File: src/rtl/monobit_pkg.sv
`default_nettype none
// ============================================================================
// Module      : monobit_pkg
// Description : Shared definitions for the monobit frequency engine:
//               FSM state encoding, width helper functions and default
//               parameter values.
// Revision    : 1.0 - initial release
// ============================================================================
package monobit_pkg;

    localparam int c_default_seq_len   = 128;
    localparam int c_default_thresh    = 23;
    localparam int c_default_block_len = 8;
    localparam int c_default_blk_tol   = 2;

    typedef enum logic [1:0] {
        ST_IDLE = 2'd0,
        ST_RUN  = 2'd1,
        ST_DONE = 2'd2
    } state_t;

    // Width of the ones counter: must hold the value SEQ_LEN itself.
    function automatic int calc_cw(input int seq_len);
        return $clog2(seq_len + 1);
    endfunction

    // Width of the failing-block counter: must hold the number of blocks.
    function automatic int calc_bw(input int seq_len, input int block_len);
        return $clog2(seq_len / block_len + 1);
    endfunction

endpackage
`default_nettype wire

File: src/rtl/monobit_blk_cnt.sv
`default_nettype none
// ============================================================================
// Module      : monobit_blk_cnt
// Description : Block-frequency side counter. Counts ones within each block
//               of BLOCK_LEN accepted bits and counts the blocks whose ones
//               deviate from BLOCK_LEN/2 by more than BLK_TOL.
// Ports       : clk, rst      - clock, synchronous active-high reset
//               clear         - restart counting (new test)
//               accept        - bit_in is consumed this cycle
//               bit_in        - sample bit
//               fail_next     - failing-block count including the block that
//                               completes this cycle (for publishing with done)
// Revision    : 1.0 - initial release
// ============================================================================
module monobit_blk_cnt #(
    parameter int BLOCK_LEN = 8,
    parameter int BLK_TOL   = 2,
    parameter int BW        = 5
) (
    input  logic          clk,
    input  logic          rst,
    input  logic          clear,
    input  logic          accept,
    input  logic          bit_in,
    output logic [BW-1:0] fail_next
);

    // One spare bit so that ones + tolerance never wraps.
    localparam int LW          = $clog2(BLOCK_LEN + 1) + 1;
    localparam int PW          = (BLOCK_LEN > 1) ? $clog2(BLOCK_LEN) : 1;
    localparam int c_tol_clamp = (BLK_TOL > BLOCK_LEN) ? BLOCK_LEN : BLK_TOL;

    localparam logic [LW-1:0] c_half     = LW'(BLOCK_LEN / 2);
    localparam logic [LW-1:0] c_tol      = LW'(c_tol_clamp);
    localparam logic [LW-1:0] c_hi       = LW'(BLOCK_LEN / 2 + c_tol_clamp);
    localparam logic [PW-1:0] c_pos_last = PW'(BLOCK_LEN - 1);

    logic [LW-1:0] r_blk_ones;
    logic [PW-1:0] r_pos;
    logic [BW-1:0] r_fail;
    logic [LW-1:0] w_blk_ones_new;
    logic          w_blk_end;
    logic          w_blk_bad;

    assign w_blk_ones_new = r_blk_ones + LW'(bit_in);
    assign w_blk_end      = accept && (r_pos == c_pos_last);
    // |ones - half| > tol, written without signed arithmetic.
    assign w_blk_bad      = (w_blk_ones_new > c_hi) || ((w_blk_ones_new + c_tol) < c_half);
    assign fail_next      = r_fail + BW'(w_blk_end && w_blk_bad);

    always_ff @(posedge clk) begin
        if (rst || clear) begin
            r_blk_ones <= '0;
            r_pos      <= '0;
            r_fail     <= '0;
        end else if (accept) begin
            if (w_blk_end) begin
                r_blk_ones <= '0;
                r_pos      <= '0;
                r_fail     <= fail_next;
            end else begin
                r_blk_ones <= w_blk_ones_new;
                r_pos      <= r_pos + 1'b1;
            end
        end
    end

endmodule
`default_nettype wire

File: src/rtl/monobit_freq_engine.sv
`default_nettype none
// ============================================================================
// Module      : monobit_freq_engine
// Description : Monobit frequency test engine. Streams SEQ_LEN bits, counts
//               ones, and publishes S = 2*ones - SEQ_LEN with a pass verdict
//               |S| <= THRESH. Optional block-frequency failure count.
// Config      : `define BLOCK_FREQ_EN to include the block-frequency counter;
//               otherwise blk_fail is constant 0.
// Ports       : clk, rst   - clock, synchronous active-high reset
//               start      - begin (or restart) a test, one-cycle pulse
//               bit_in     - sample bit, bit_valid qualifies it
//               bit_ready  - engine is accepting bits (RUN)
//               done       - one-cycle pulse, results valid
//               pass, sum, ones, blk_fail - results, held until next start
// Revision    : 1.0 - initial release
// ============================================================================
module monobit_freq_engine
    import monobit_pkg::*;
#(
    parameter  int SEQ_LEN   = c_default_seq_len,
    parameter  int THRESH    = c_default_thresh,
    parameter  int BLOCK_LEN = c_default_block_len,
    parameter  int BLK_TOL   = c_default_blk_tol,
    localparam int CW        = calc_cw(SEQ_LEN),
    localparam int BW        = calc_bw(SEQ_LEN, BLOCK_LEN)
) (
    input  logic                 clk,
    input  logic                 rst,
    input  logic                 start,
    input  logic                 bit_in,
    input  logic                 bit_valid,
    output logic                 bit_ready,
    output logic                 done,
    output logic                 pass,
    output logic signed [CW:0]   sum,
    output logic        [CW-1:0] ones,
    output logic        [BW-1:0] blk_fail
);

    localparam int              c_thresh_clamp = (THRESH > SEQ_LEN) ? SEQ_LEN : THRESH;
    localparam logic [CW+1:0]   c_seq_len_w    = (CW + 2)'(SEQ_LEN);
    localparam logic [CW+1:0]   c_thresh_w     = (CW + 2)'(c_thresh_clamp);
    localparam logic [CW-1:0]   c_last_idx     = CW'(SEQ_LEN - 1);

    state_t             r_state;
    logic               r_bit_ready;
    logic               r_done;
    logic               r_pass;
    logic [CW-1:0]      r_bits_seen;
    logic [CW-1:0]      r_ones_cnt;
    logic [CW-1:0]      r_ones;
    logic signed [CW:0] r_sum;
    logic [BW-1:0]      r_blk_fail;

    logic                 w_accept;
    logic                 w_last;
    logic [CW-1:0]        w_ones_final;
    logic signed [CW+1:0] w_sum_wide;
    logic [CW+1:0]        w_abs_sum;
    logic [BW-1:0]        w_blk_fail_next;

    // A start pulse always wins over a coincident bit.
    assign w_accept     = bit_valid && r_bit_ready && !start;
    assign w_last       = w_accept && (r_bits_seen == c_last_idx);
    assign w_ones_final = r_ones_cnt + CW'(bit_in);
    // 2*ones - SEQ_LEN with one guard bit so 2*SEQ_LEN never wraps.
    assign w_sum_wide   = $signed({1'b0, w_ones_final, 1'b0}) - $signed(c_seq_len_w);
    assign w_abs_sum    = w_sum_wide[CW+1] ? $unsigned(-w_sum_wide) : $unsigned(w_sum_wide);

`ifdef BLOCK_FREQ_EN
    monobit_blk_cnt #(
        .BLOCK_LEN (BLOCK_LEN),
        .BLK_TOL   (BLK_TOL),
        .BW        (BW)
    ) u_blk_cnt (
        .clk       (clk),
        .rst       (rst),
        .clear     (start),
        .accept    (w_accept),
        .bit_in    (bit_in),
        .fail_next (w_blk_fail_next)
    );
`else
    assign w_blk_fail_next = '0;
`endif

    always_ff @(posedge clk) begin
        if (rst) begin
            r_state     <= ST_IDLE;
            r_bit_ready <= 1'b0;
            r_done      <= 1'b0;
            r_pass      <= 1'b0;
            r_bits_seen <= '0;
            r_ones_cnt  <= '0;
            r_ones      <= '0;
            r_sum       <= '0;
            r_blk_fail  <= '0;
        end else begin
            r_done <= 1'b0;
            if (start) begin
                // Same action from every state: (re)enter RUN with cleared
                // counters; an aborted run simply never reaches DONE.
                r_state     <= ST_RUN;
                r_bit_ready <= 1'b1;
                r_bits_seen <= '0;
                r_ones_cnt  <= '0;
                r_ones      <= '0;
                r_sum       <= '0;
                r_pass      <= 1'b0;
                r_blk_fail  <= '0;
            end else begin
                case (r_state)
                    ST_IDLE: ;
                    ST_RUN: begin
                        if (w_accept) begin
                            r_bits_seen <= r_bits_seen + 1'b1;
                            r_ones_cnt  <= w_ones_final;
                            if (w_last) begin
                                r_state     <= ST_DONE;
                                r_bit_ready <= 1'b0;
                                r_done      <= 1'b1;
                                r_ones      <= w_ones_final;
                                r_sum       <= $signed(w_sum_wide[CW:0]);
                                r_pass      <= (w_abs_sum <= c_thresh_w);
                                r_blk_fail  <= w_blk_fail_next;
                            end
                        end
                    end
                    ST_DONE: r_state <= ST_IDLE;
                    default: begin
                        r_state     <= ST_IDLE;
                        r_bit_ready <= 1'b0;
                    end
                endcase
            end
        end
    end

    assign bit_ready = r_bit_ready;
    assign done      = r_done;
    assign pass      = r_pass;
    assign sum       = r_sum;
    assign ones      = r_ones;
    assign blk_fail  = r_blk_fail;

endmodule
`default_nettype wire

File: config.mk
export PLATFORM = ihp-sg13g2
export DESIGN_NAME = monobit_freq_engine
export DESIGN_NICKNAME = d
export VERILOG_FILES = /design/src/rtl/monobit_pkg.sv /design/src/rtl/monobit_blk_cnt.sv /design/src/rtl/monobit_freq_engine.sv
export SDC_FILE = /design/constraint.sdc
export NUM_CORES = 1
export LEC_CHECK = 0
export BUFFER_PORTS_ARGS = -buffer_cell sg13g2_buf_2
export CORE_MARGIN = 20
export CORE_UTILIZATION = 35
export CTS_CLUSTER_SIZE = 5
export DETAILED_ROUTE_END_ITERATION = 10
export GPL_ROUTABILITY_DRIVEN = 0
export SYNTH_ARGS = -nofsm -noshare
export SYNTH_HDL_FRONTEND = slang
export SYNTH_SLANG_ARGS = --single-unit
File: constraint.sdc
create_clock -name clk -period 1.65 [get_ports clk]
set_input_delay 0.4125 -clock clk [delete_from_list [all_inputs] [get_ports clk]]
set_output_delay 0.4125 -clock clk [all_outputs]
set_load 0.01 [all_outputs]
==> flow_results.org, run 1 <==
** Power
- VDD sags by at most 2.37 mV.
- The completed layout was analyzed and its total power is ~1.4 mW.
- In this run the power density over the cells is 385 nW/µm².
- LEAKAGE :: 317 nW

** Clocking
- Clock-pin slew was measured on the worst setup and hold paths at roughly 40 ps.
- The clock net in this run drives a total of 31 sinks.
- CTS-repair resized insts :: 0
- CTS tree :: done
- Hold repair after CTS inserted 0 buffers.
- Cell chosen for the clock root :: sg13g2_buf_4
- Post-CTS setup buffer count :: 0
- Clock buffers created by TritonCTS :: 9
- The clock passes through at most 2 buffers.
- Latest clock arrival within the worst-skew pair :: approximately 230 ps
- CTS built an H-tree with a depth of 3.

** Timing
- Max-fanout violation count :: 0
- Min setup slack post-route :: between 300 and 400 ps
- At the pin with the least slew margin, the transition time is 265 ps.
- In the finished design, the share of the clock period the worst path needs comes to approximately 80%.
- Clock skew on the completed layout was measured at about 4.9 ps.
- In the final timing run, aggregate negative setup slack is 0 ps.
- Setup repair after global routing left no endpoint under its margin.
- Counting I/O delays and the setup requirement, the final critical path takes 1310 ps.
- Pins Over Slew Limit :: 0
- Final Hold Fails :: 0
- Maximum operating frequency :: 766 MHz
- Setup-failing EPs final :: 0
- The worst pin sits at a relative slew slack of roughly nine tenths.

** Route
- The first detailed-routing pass ran for 4 iterations.
- After detailed routing, the total wire length is 5.54 mm.
- The count of nets left with antenna violations once routing finished came out at 0.
- Via Count :: between 1k and 1.5k
- Remaining routing DRC violations :: 0
- In this run, the number of DRC markers left after iteration 0 of detailed routing was 40.
- In the routed layout, each cell is associated on average with a via count of 5.48.
- Dividing the detail-routed wire length by the instance count gives ~20 µm.

** Yosys
- The mapped netlist covers around 3200 µm².
- Synthesis handed over a netlist of 211 instances.
- Averaged over all synthesized cells, the footprint is ~15 µm².
- Area share of the largest cell type after synthesis :: a little under half
- Sorting the synthesized cells by area gives the leading types as sg13g2_dfrbpq_1 (47%), sg13g2_xnor2_1 (6.8%), sg13g2_buf_1 (5.4%).
- By count the netlist is led by sg13g2_dfrbpq_1 (31), sg13g2_buf_1 (24), sg13g2_nor2_1 (21), sg13g2_a21oi_1 (16).
- Of the synthesized area, sequential elements account for between 40% and 50%.
- For this run, the number of Yosys warnings is 1.
- Most common cell in the netlist :: sg13g2_dfrbpq_1
- Of all cell types, the one taking the most synthesized area is sg13g2_dfrbpq_1.
- Synthesis-stage register bit count :: 31
- In the synthesized netlist the dominant register cell turns out to be sg13g2_dfrbpq_1.
- Counting distinct cell types in the post-synthesis netlist gives 30.

** Global route
- Sum of overflow across all layers after global routing :: 0
- The number of antenna violations at the first check in global routing was 0.
- Entering global routing, the biggest net connects 9 pins.
- The first global-routing pass estimated roughly 9 mm of wire.
- Global router's overall resource usage :: under 10%
- Vias in the first global route :: 1486

** Layout
- Compared with the post-synthesis result, the final layout area differs by 16.6%.
- Filler cells :: between 500 and 600
- Once layout is complete, the cells apart from fillers number 271.
- Fraction of layout cells with a size suffix above 1 :: a little over an eighth
- In the final design database the tool counted 277 nets.
- 0 antenna diodes ended up in the layout.
- Summing all non-filler instances in the final layout gives an area of 3760 µm².

** Floorplanning
- I/O pin cnt :: 30
- Placeable core region :: 8670 µm²
- Initial core utilization :: 37.2%
- Inserted tap cell count :: 0
- Horizontal die dimension :: 136 µm
- Row count :: 24
- DIE HEIGHT :: approximately 140 µm
- The floorplan step defined a die boundary enclosing between 15000 and 20000 µm².

** Placed design
- After legalization and detailed placement, the total HPWL measured around 4.3 mm.
- Port Buf Inserts :: 23
- Once placement completed, the tool counted placed cells totaling 261.
- Setup Slack @ Placement :: 132 ps
- Placed instance area :: roughly 3600 µm²

** Critical path
- Launching element type of the critical path :: input port
- Data required, critical path :: around 1800 ps
- The worst setup path is captured at a flip-flop.
- For the worst setup path, the data arrival time is 1410 ps.
- Peak per-stage delay on the critical path :: 240 ps
- Count of buffer and inverter cells on the critical path :: 3
- Cell chain of the critical path :: buf_2 > nand3b_1 > buf_1 > buf_1 > nor4_1 > xnor2_1 > nor2_1
- The cell that appears most often on the critical path is sg13g2_buf_1.
- Kind of cell with the highest combined delay on the critical path :: simple AND/OR/NAND/NOR gates
- Standard cell with the maximum stage delay on the critical path :: sg13g2_nand3b_1
- Largest fanout on the critical path :: 7
- Type of the worst setup path :: in2reg

** Run
- MaxCap Viol Count :: 0

** Hold path
- The min-delay analysis places its worst path in the category reg2reg.

** Status
- Status :: complete, no violations
-- sequential cells by signal (all words and copies together) (netlist names) --
register,cells
done,1
pass,1
sum,2
ones,8
r_state,2
bit_ready,1
r_ones_cnt,8
r_bits_seen,8
-- final timing paths --
kind / startpoint / to / slack [ps] / cells past startpoint
setup / recovery: start / r_ones_cnt[5]$_SDFFE_PP0P_ / 340 / 7
setup reg to reg: bit_ready$_SDFFE_PP0P_ / r_ones_cnt[5]$_SDFFE_PP0P_ / 410 / 6
hold / removal: ones[7]$_SDFFE_PP0P_ / ones[7]$_SDFFE_PP0P_ / 300 / 2
hold reg to reg: ones[7]$_SDFFE_PP0P_ / ones[7]$_SDFFE_PP0P_ / 300 / 2
-- kinds of logic (layout without fill, tap and decap cells) --
| kind of cell | after synthesis | count (layout) | share of synthesized area [%] |
|---|---|---|---|
| buffers and inverters | 37 | 62 | 7.88 |
| flip-flops | 31 | 31 | 47.1 |
| other | 2 | 37 | 0.450 |
| XOR/XNOR | 16 | 16 | 7.21 |
| AND/OR/NAND/NOR | 92 | 92 | 27.1 |
| multiplexers | 2 | 2 | 1.13 |
| AO/OA/AOI/OAI | 31 | 31 | 9.12 |
-- layout by cell type (no fill, tap or decap) --
cell             instances
sg13g2_tiehi            31
sg13g2_o21ai_1          12
sg13g2_or2_1             2
sg13g2_nor3_1           15
sg13g2_nand3b_1          2
sg13g2_nand2b_2          1
sg13g2_nand4_1           6
sg13g2_dfrbpq_1         31
sg13g2_nand2b_1          3
sg13g2_nor3_2            1
sg13g2_and4_1            2
sg13g2_a21oi_1          16
sg13g2_tielo             6
sg13g2_buf_4             9
sg13g2_buf_1            16
sg13g2_or3_1             2
sg13g2_or4_1             2
sg13g2_nor2_1           21
sg13g2_nand3_1           9
sg13g2_and3_1            2
sg13g2_nand2_1          11
sg13g2_and2_1            3
sg13g2_buf_2            24
sg13g2_a21o_1            2
sg13g2_nor4_2            1
sg13g2_mux2_1            2
sg13g2_nor4_1            9
sg13g2_xnor2_1          15
sg13g2_a221oi_1          1
sg13g2_inv_1            13
sg13g2_xor2_1            1
-- layout make-up --
type	count	area, µm²	share of cell area, %
Timing Repair Buffer	40	334	8.88
Clock inverter	1	5.44	0.145
Tie cell	37	269	7.15
Clock buffer	9	131	3.48
Multi-Input combinational cell	141	1440	38.2
Inverter	12	65.3	1.74
Sequential cell	31	1520	40.4
-- metrics by stage --
stage / hold WS (ps) / utilization (%)
after floorplan: 295 / -
after global placement: 288 / 41.8
after detailed placement: 291 / 41.8
after CTS: 301 / 43.4
after global routing: 319 / 43.4
final: 304 / 43.4
-- layer usage --
| metal | share of wire, % | up-vias | wire [µm] | track usage (%) |
|---|---|---|---|---|
| Metal5 | 0 | - | 0 | 0 |
| Metal4 | 1.5 | 0 | 81 | 0 |
| Metal3 | 48 | 24 | 2640 | 7.68 |
| Metal2 | 51 | 637 | 2820 | 11.1 |
| Metal1 | - | 825 | - | - |
-- worst register-to-register path: stages, from the launching register on --
cell and delay [ps]:
sg13g2_dfrbpq_1 210, sg13g2_nand3b_1 230, sg13g2_buf_1 180, sg13g2_buf_1 120, sg13g2_nor4_1 190, sg13g2_xnor2_1 140, sg13g2_nor2_1 50
-- power breakdown --
| part | total (mW) | internal, mW | switching, mW |
|---|---|---|---|
| clock network | 0.382 | 0.201 | 0.181 |
| registers | 1.02 | 1.02 | 0.00196 |
| logic | 0.0444 | 0.0113 | 0.0331 |
Note: power is estimated with default switching activity, not from simulation.
==> run 2: changes to the inputs <==
ABC_AREA = 1   (was default)
clock period = 1.3 ns   (was 1.65 ns; I/O delays follow)
==> flow_results.org, run 2 <==
** Status
- The run finished with clean final reports.

** Clocking
- CTS sink count :: 31 (unchanged)
- Clock buffers created by TritonCTS :: 9 (unchanged)
- Number of H-tree levels :: 3 (unchanged)
- Clock tree synthesis selected as its root buffer the cell sg13g2_buf_4.
- CTS max path bufs :: 2 (unchanged)
- The number of setup buffers added after CTS came to 0 (unchanged).
- CTS tree :: done
- Hold-fix buffers, CTS :: 0 (unchanged)
- The post-cts repair resize count came to 0 (unchanged).
- Latest clock arrival within the worst-skew pair :: 220 ps (about the same)
- Clock input transition at the sequential cells of the worst setup and hold paths :: 40 ps (about the same)

** Critical path
- The worst setup path is captured at a flip-flop.
- Standard cell with the maximum stage delay on the critical path :: sg13g2_dfrbpq_1
- Cell repeated most along the worst path :: sg13g2_nand2_1
- Data required, critical path :: 1410 ps (-350 ps)
- The worst stage delay on the critical path is 220 ps (-20 ps).
- Type of the worst setup path :: reg2reg
- The largest driver fanout on the critical path was 4 (-3).
- Cell chain of the critical path :: nand2_1 > nor3_2 > nand3_1 > buf_1 > nor2_1 > nand3_1 > nand2_1 > nor2_1 > nand2_1 > a21oi_1
- Launching element type of the critical path :: flip-flop
- The arrival time at the worst endpoint is 1260 ps (-150 ps).

** Yosys
- The top cell type's share of synthesized area was 53.2% (+6.0 points).
- Ranked by instance count, the synthesized netlist is headed by sg13g2_dfrbpq_1 (31), sg13g2_nand2_1 (22), sg13g2_inv_1 (21), sg13g2_nor2_1 (20), sg13g2_a21oi_1 (19).
- Post-synth top flop :: sg13g2_dfrbpq_1
- Top cell type by total area after synthesis :: sg13g2_dfrbpq_1
- Synthesized area :: 2860 µm² (-11%)
- Synthesis-stage register bit count :: 31 (unchanged)
- Ranking of synthesized cells by area :: sg13g2_dfrbpq_1 (53%), sg13g2_a21oi_1 (6.0%), sg13g2_o21ai_1 (5.7%)
- The count of warnings emitted by yosys came to 1 (unchanged).
- The proportion of synthesized chip area in sequential cells is 53.2% (+6.0 points).
- sg13g2_dfrbpq_1 is the most common cell in the netlist.
- Average size of a mapped cell :: 14.9 µm² (-2.6%)
- Synth unique cells :: 23 (-23%)
- The post-synthesis cell count was 192 (-9.0%).

** Floorplanning
- Placeable core region :: 7800 µm² (-9.9%)
- Horizontal die dimension :: 130 µm (-4.1%)
- Inserted tap cell count :: 0 (unchanged)
- The number of standard-cell rows in the floorplan is 23 (-4.2%).
- I/O pin cnt :: 30 (unchanged)
- The die outline area is 17000 µm² (-8.1%).
- Initial core utilization :: 36.6% (-0.59 points)
- The die boundary height is 130 µm (-4.1%).

** Timing
- Setup-failing EPs final :: 0 (unchanged)
- Fin crit share :: 88.5%
- Based on the critical path, the design can be clocked at up to 869 MHz.
- Counting I/O delays and the setup requirement, the final critical path takes 1150 ps.
- Max-fanout violation count :: 0 (unchanged)
- Setup repair after global routing left no endpoint under its margin.
- The measured slew at the worst slew-check pin is 196 ps (-69.3 ps).
- Final Hold Fails :: 0 (unchanged)
- The worst-case headroom to the max-slew limit was 92.2% (+2.8 points).
- Pins Over Slew Limit :: 0 (unchanged)
- The setup clock skew after layout is 4.33 ps (-0.520 ps).

** Placed design
- The number of instances in the placed design came to 262 (+0.38%).
- The estimated wirelength of the detail-placed design is 3.83 mm (-12%).
- The number of port buffers came to 23 (unchanged).

** Route
- The final antenna-violating net count came to 0 (unchanged).
- The first-pass detailed-route iteration total is 4 (unchanged).
- The number of DRC violations after detailed-routing iteration 0 is 69 (+73%).
- Remaining routing DRC violations :: 0 (unchanged)
- The detailed-route vias per instance was 4.95 (-9.7%).
- The aggregate routed wire length came to 4.75 mm (-14%).
- The routed length per placed instance was 17.5 µm (-15%).
- The vias after detailed routing came to 1347 (-9.4%).

** Layout
- Area taken by multi-input logic gates :: 1070 µm² (-26%)
- The sequential standard cell area is 1520 µm² (unchanged).
- Filler cells :: 478 (-12%)
- Highest-count cells in the layout ignoring fill and taps :: sg13g2_dfrbpq_1 (31), sg13g2_tiehi (31), sg13g2_buf_2 (26), sg13g2_buf_1 (24)
- Layout Nets :: 278 (+0.36%)
- The antenna cell count was 0 (unchanged).
- Compared with the post-synthesis result, the final layout area differs by 23.6%.
- Final cell count without fillers :: 272 (+0.37%)
- Fraction of layout cells with a size suffix above 1 :: 15.8% (+2.5 points)

** Global route
- Sum of overflow across all layers after global routing :: 0 (unchanged)
- The combined global-route utilization of all metal layers is 4.26% (-0.33 points).
- Wire length of the first global-routing pass :: 7.96 mm (-11%)
- The number of antenna violations at the first check in global routing is 0 (unchanged).
- The via count of the first global-routing pass is 1379 (-7.2%).
- The maximum number of pins on one net before global-route repair was 9 (unchanged).

** Power
- Total power consumption of the routed design :: 1.82 mW (+26%)
- The worst vdd rail ir drop is 3.60 mV (+52%).
- The leakage power total is 279 nW (-12%).
- The power per standard cell area is 515 nW/µm² (+34%).

** Run
- MaxCap Viol Count :: 0 (unchanged)

** Hold path
- Classification of the worst-slack hold path :: in2reg
run 2: path summary, 6_finish.rpt:
path / from / slack [ps] / to / cells past startpoint
min: rst / 260 / r_state[0]$_SDFFE_PP0P_ / 2
max: r_ones_cnt[0]$_SDFFE_PP0P_ / 150 / pass$_SDFFE_PP0P_ / 10
min reg2reg: sum[7]$_SDFFE_PP0P_ / 310 / sum[7]$_SDFFE_PP0P_ / 2
max reg2reg: r_ones_cnt[0]$_SDFFE_PP0P_ / 150 / pass$_SDFFE_PP0P_ / 10
run 2: per-layer routing:
layer / GRT usage [%] / wire length [µm] / up-vias
Metal5: 0 / 0 / -
Metal4: 0 / 68 / 0
Metal3: 6.46 / 2170 / 11
Metal2: 11.2 / 2510 / 575
Metal1: - / - / 761
run 2: logic make-up (layout without fill, tap and decap cells):
family	count (synthesis)	after routing	synth area share [%]
AO/OA/AOI/OAI	37	37	11.8
XOR/XNOR	4	4	2.03
buffers and inverters	38	83	8.89
flip-flops	31	31	53.2
other	2	37	0.508
AND/OR/NAND/NOR	80	80	23.6
run 2: cell type report:
type | instances | area share, %
sequential | 31 | 43.0
multi-input combinational | 121 | 30.3
timing repair buffer | 50 | 11.6
tie | 37 | 7.61
clock buffer | 9 | 3.70
inverter | 23 | 3.65
clock inverter | 1 | 0.154
run 2: through the flow:
step | hold slack, ps | worst slack (ps) | utilization [%] | TNS [ps] | instance area [µm²]
floorplan | 285 | 55.4 | - | 0 | 3110
global placement | 294 | -18.3 | 43.5 | -18.3 | 3390
detailed placement | 293 | -28.8 | 43.5 | -49.5 | 3390
CTS | 250 | 136 | 45.2 | 0 | 3530
global route | 236 | 21.1 | 45.2 | 0 | 3530
finish | 259 | 149 | 45.2 | 0 | 3530
run 2: report_power, final:
group	internal, mW	switching, mW
clock network	0.254	0.214
registers	1.30	0.00306
logic	0.0137	0.0370
total	1.56	0.254
run 2: critical path: cells and delay by family (launching register included):
kind            cells  cell delay [ps]
simple gates        8              670
buf+inv             1              110
flops               1              220
compound gates      1               50
==> run 3: changes to the inputs <==
CORE_UTILIZATION = 40   (was 35)
==> flow_results.org, run 3 (synthesis results as in run 2) <==
** Status
- The run finished with clean final reports.

** Global route
- The maximum number of pins on one net before global-route repair is 9 (unchanged).
- Wire length of the first global-routing pass :: 8.05 mm (+1.2%)
- The combined global-route utilization of all metal layers was 4.63% (+0.37 points).
- Metal4 GRT Util :: 0% (unchanged)
- Metal3 track demand over resource in global routing :: 7.56% (+1.1 points)
- Metal2 Usage GRT :: 11.4% (+0.22 points)
- Most utilized layer in the global route result :: Metal2
- Sum of overflow across all layers after global routing :: 0 (unchanged)
- The number of antenna violations at the first check in global routing was 0 (unchanged).
- Vias in the first global route :: 1399 (+1.5%)

** Clocking
- Clock buffers created by TritonCTS :: 9 (unchanged)
- CTS sink count :: 31 (unchanged)
- The H-tree depth came to 3 (unchanged).
- CTS max path bufs :: 2 (unchanged)
- CTS tree :: done
- The latest clock arrival within the worst-skew pair is 210 ps (about the same).
- The root buffer cell chosen for the clock tree is sg13g2_buf_4.
- The number of hold buffers added after CTS was 0 (unchanged).
- The clock-pin transition on the worst setup and hold timing paths was 40 ps (about the same).

** Placed design
- Port Buf Inserts :: 23 (unchanged)
- Setup Slack @ Placement :: -67.9 ps (-39.2 ps)
- The placed instance area was 3370 µm² (-0.86%).
- The estimated wirelength of the detail-placed design is 3.94 mm (+3.0%).

** Critical path
- Walking the worst path, the cells encountered are nand3_1 > nor3_2 > nand4_1 > nand2_1 > nand2_1 > nor2_1 > nand2_1 > a21oi_1.
- Type of the worst setup path :: reg2reg
- CP Launch Point :: r_ones_cnt[1]$_SDFFE_PP0P_
- The largest driver fanout on the critical path came to 3 (-1).
- CP Capture Type :: flip-flop
- The worst setup path is launched from a flip-flop.
- The kind of cell with the highest combined delay along the critical path is simple AND/OR/NAND/NOR gates.
- Among all stages on the critical path, the largest delay is contributed by sg13g2_dfrbpq_1.
- The critical path buffer and inverter count was 0 (-1).
- The critical path data required time came to 1390 ps (-20 ps).
- The worst stage delay on the critical path came to 200 ps (-20 ps).
- Among the stages of the critical path, the cell type that occurs most often is sg13g2_nand2_1.
- Reg2Reg Launch Point :: r_ones_cnt[1]$_SDFFE_PP0P_
- Worst EP arrival :: 1230 ps (-30 ps)

** Power
- Combinational share of power :: 2.7% (about the same)
- Portion of total power attributed to the clock network :: 25.8% (about the same)
- The fraction of power consumed by sequential logic came to 71.4% (about the same).
- LEAKAGE :: 204 nW (-27%)
- The design internal power came to 1.56 mW (about the same).
- The power per standard cell area is 516 nW/µm² (+0.26%).
- The worst vdd rail ir drop is 5.64 mV (+56%).
- The fraction of power spent switching nets is 14.0% (about the same).
- The power spent charging and discharging nets came to 0.254 mW (about the same).

** Route
- Final wirelength :: 4.87 mm (+2.6%)
- The final antenna-violating net count came to 0 (unchanged).
- Detailed-routing iteration count for the pre-antenna-repair pass :: 4 (unchanged)
- The routed length per placed instance came to 18.2 µm (+4.1%).
- Average vias per placed instance :: 4.95 (about the same)
- The number of DRC violations after detailed-routing iteration 0 is 45 (-35%).
- Remaining routing DRC violations :: 0 (unchanged)
- The vias after detailed routing came to 1326 (-1.6%).

** Timing
- The worst setup margin was 164 ps (+15.3 ps).
- The worst-case headroom to the max-slew limit is 93.2% (+1.1 points).
- The post-route minimum period was 1140 ps (-15.3 ps).
- Setup-failing EPs final :: 0 (unchanged)
- Pins Over Slew Limit :: 0 (unchanged)
- The worst-case hold slack came to 260 ps (+1.24 ps).
- The measured slew at the worst slew-check pin came to 169 ps (-26.7 ps).
- Fin Setup TNS :: 0 ps (unchanged)
- Clock Skew :: 3.44 ps (-0.890 ps)
- Maximum operating frequency :: 881 MHz (+1.3%)
- Max-fanout violation count :: 0 (unchanged)
- The final-report hold violation count was 0 (unchanged).
- Fin crit share :: 87.4% (-1.2 points)
- Setup repair after global routing left no endpoint under its margin.

** Hold path
- In this run the worst hold path is classified as in2reg.
- In this run the most critical hold path is launched from rst.

** Run
- MaxCap Viol Count :: 0 (unchanged)

** Floorplanning
- The horizontal die dimension was 124 µm (-4.5%).
- The total I/O pin count is 30 (unchanged).
- The die boundary height came to 124 µm (-4.5%).
- Row count :: 21 (-8.7%)
- The die outline area was 15500 µm² (-8.8%).
- Inserted tap cell count :: 0 (unchanged)
- The core footprint was 6670 µm² (-15%).
- The starting density of the core came to 42.8% (+6.2 points).

** Layout
- Most frequent standard cell in the layout excluding fill and tap cells :: sg13g2_tiehi
- Layout Nets :: 274 (-1.4%)
- The antenna cell count came to 0 (unchanged).
- Post-route design area :: 3520 µm² (-0.26%)
- Fraction of layout cells with a size suffix above 1 :: 17.5% (+1.7 points)
- The final core utilization came to 52.8% (+7.6 points).
- Area Growth Syn to Fin :: 23.3%
- The top cell types in the final layout, fill and taps aside, are sg13g2_tiehi (31), sg13g2_dfrbpq_1 (30), sg13g2_buf_2 (26), sg13g2_inv_1 (22), sg13g2_nand2_1 (21).
run 3: worst register-to-register path: stages (launching register included):
cell and delay (ps):
sg13g2_dfrbpq_1 200, sg13g2_nand3_1 150, sg13g2_nor3_2 130, sg13g2_nand4_1 170, sg13g2_nand2_1 60, sg13g2_nand2_1 70
sg13g2_nor2_1 90, sg13g2_nand2_1 70, sg13g2_a21oi_1 60
run 3: metrics by stage:
| step | power, mW | std cells |
|---|---|---|
| 6_report | 1.82 | 268 |
| 5_1_grt | 1.88 | 268 |
| 4_1_cts | 1.83 | 267 |
| 3_5_place_dp | 1.36 | 257 |
| 3_3_place_gp | 1.36 | 257 |
| 2_1_floorplan | 1.35 | 227 |
run 3: power groups by stage:
| stage | Combinational, mW | Clock (mW) | Sequential, mW |
|---|---|---|---|
| 6_report | 0.0496 | 0.469 | 1.30 |
| 3_5_place_dp | 0.0479 | 0 | 1.31 |
| 5_1_grt | 0.0577 | 0.521 | 1.30 |
| 2_1_floorplan | 0.0339 | 0 | 1.31 |
| 4_1_cts | 0.0479 | 0.485 | 1.30 |
| 3_3_place_gp | 0.0479 | 0 | 1.31 |
run 3: timing repair:
action / CTS / global route
resized for setup: 0 / 3
setup endpoints to repair: 0 / 1
setup buffers: 0 / 1
run 3: path summary, 6_finish.rpt:
check,end,slack (ps),cells after the start
max,pass$_SDFFE_PP0P_,160,8
min,r_state[0]$_SDFFE_PP0P_,260,2
max reg2reg,pass$_SDFFE_PP0P_,160,8
min reg2reg,sum[7]$_SDFFE_PP0P_,310,2
run 3: routing by layer:
metal | share of wire (%) | routed length [µm]
Metal5 | 0 | 0
Metal4 | 0.35 | 17
Metal3 | 47 | 2270
Metal2 | 53 | 2580
run 3: final cells by class:
class,instances,area (µm²)
Clock inverter,1,5.44
Multi-Input combinational cell,121,1080
Clock buffer,9,131
Tie cell,37,269
Timing Repair Buffer,46,388
Sequential cell,31,1520
Fill cell,412,3150
Inverter,23,129
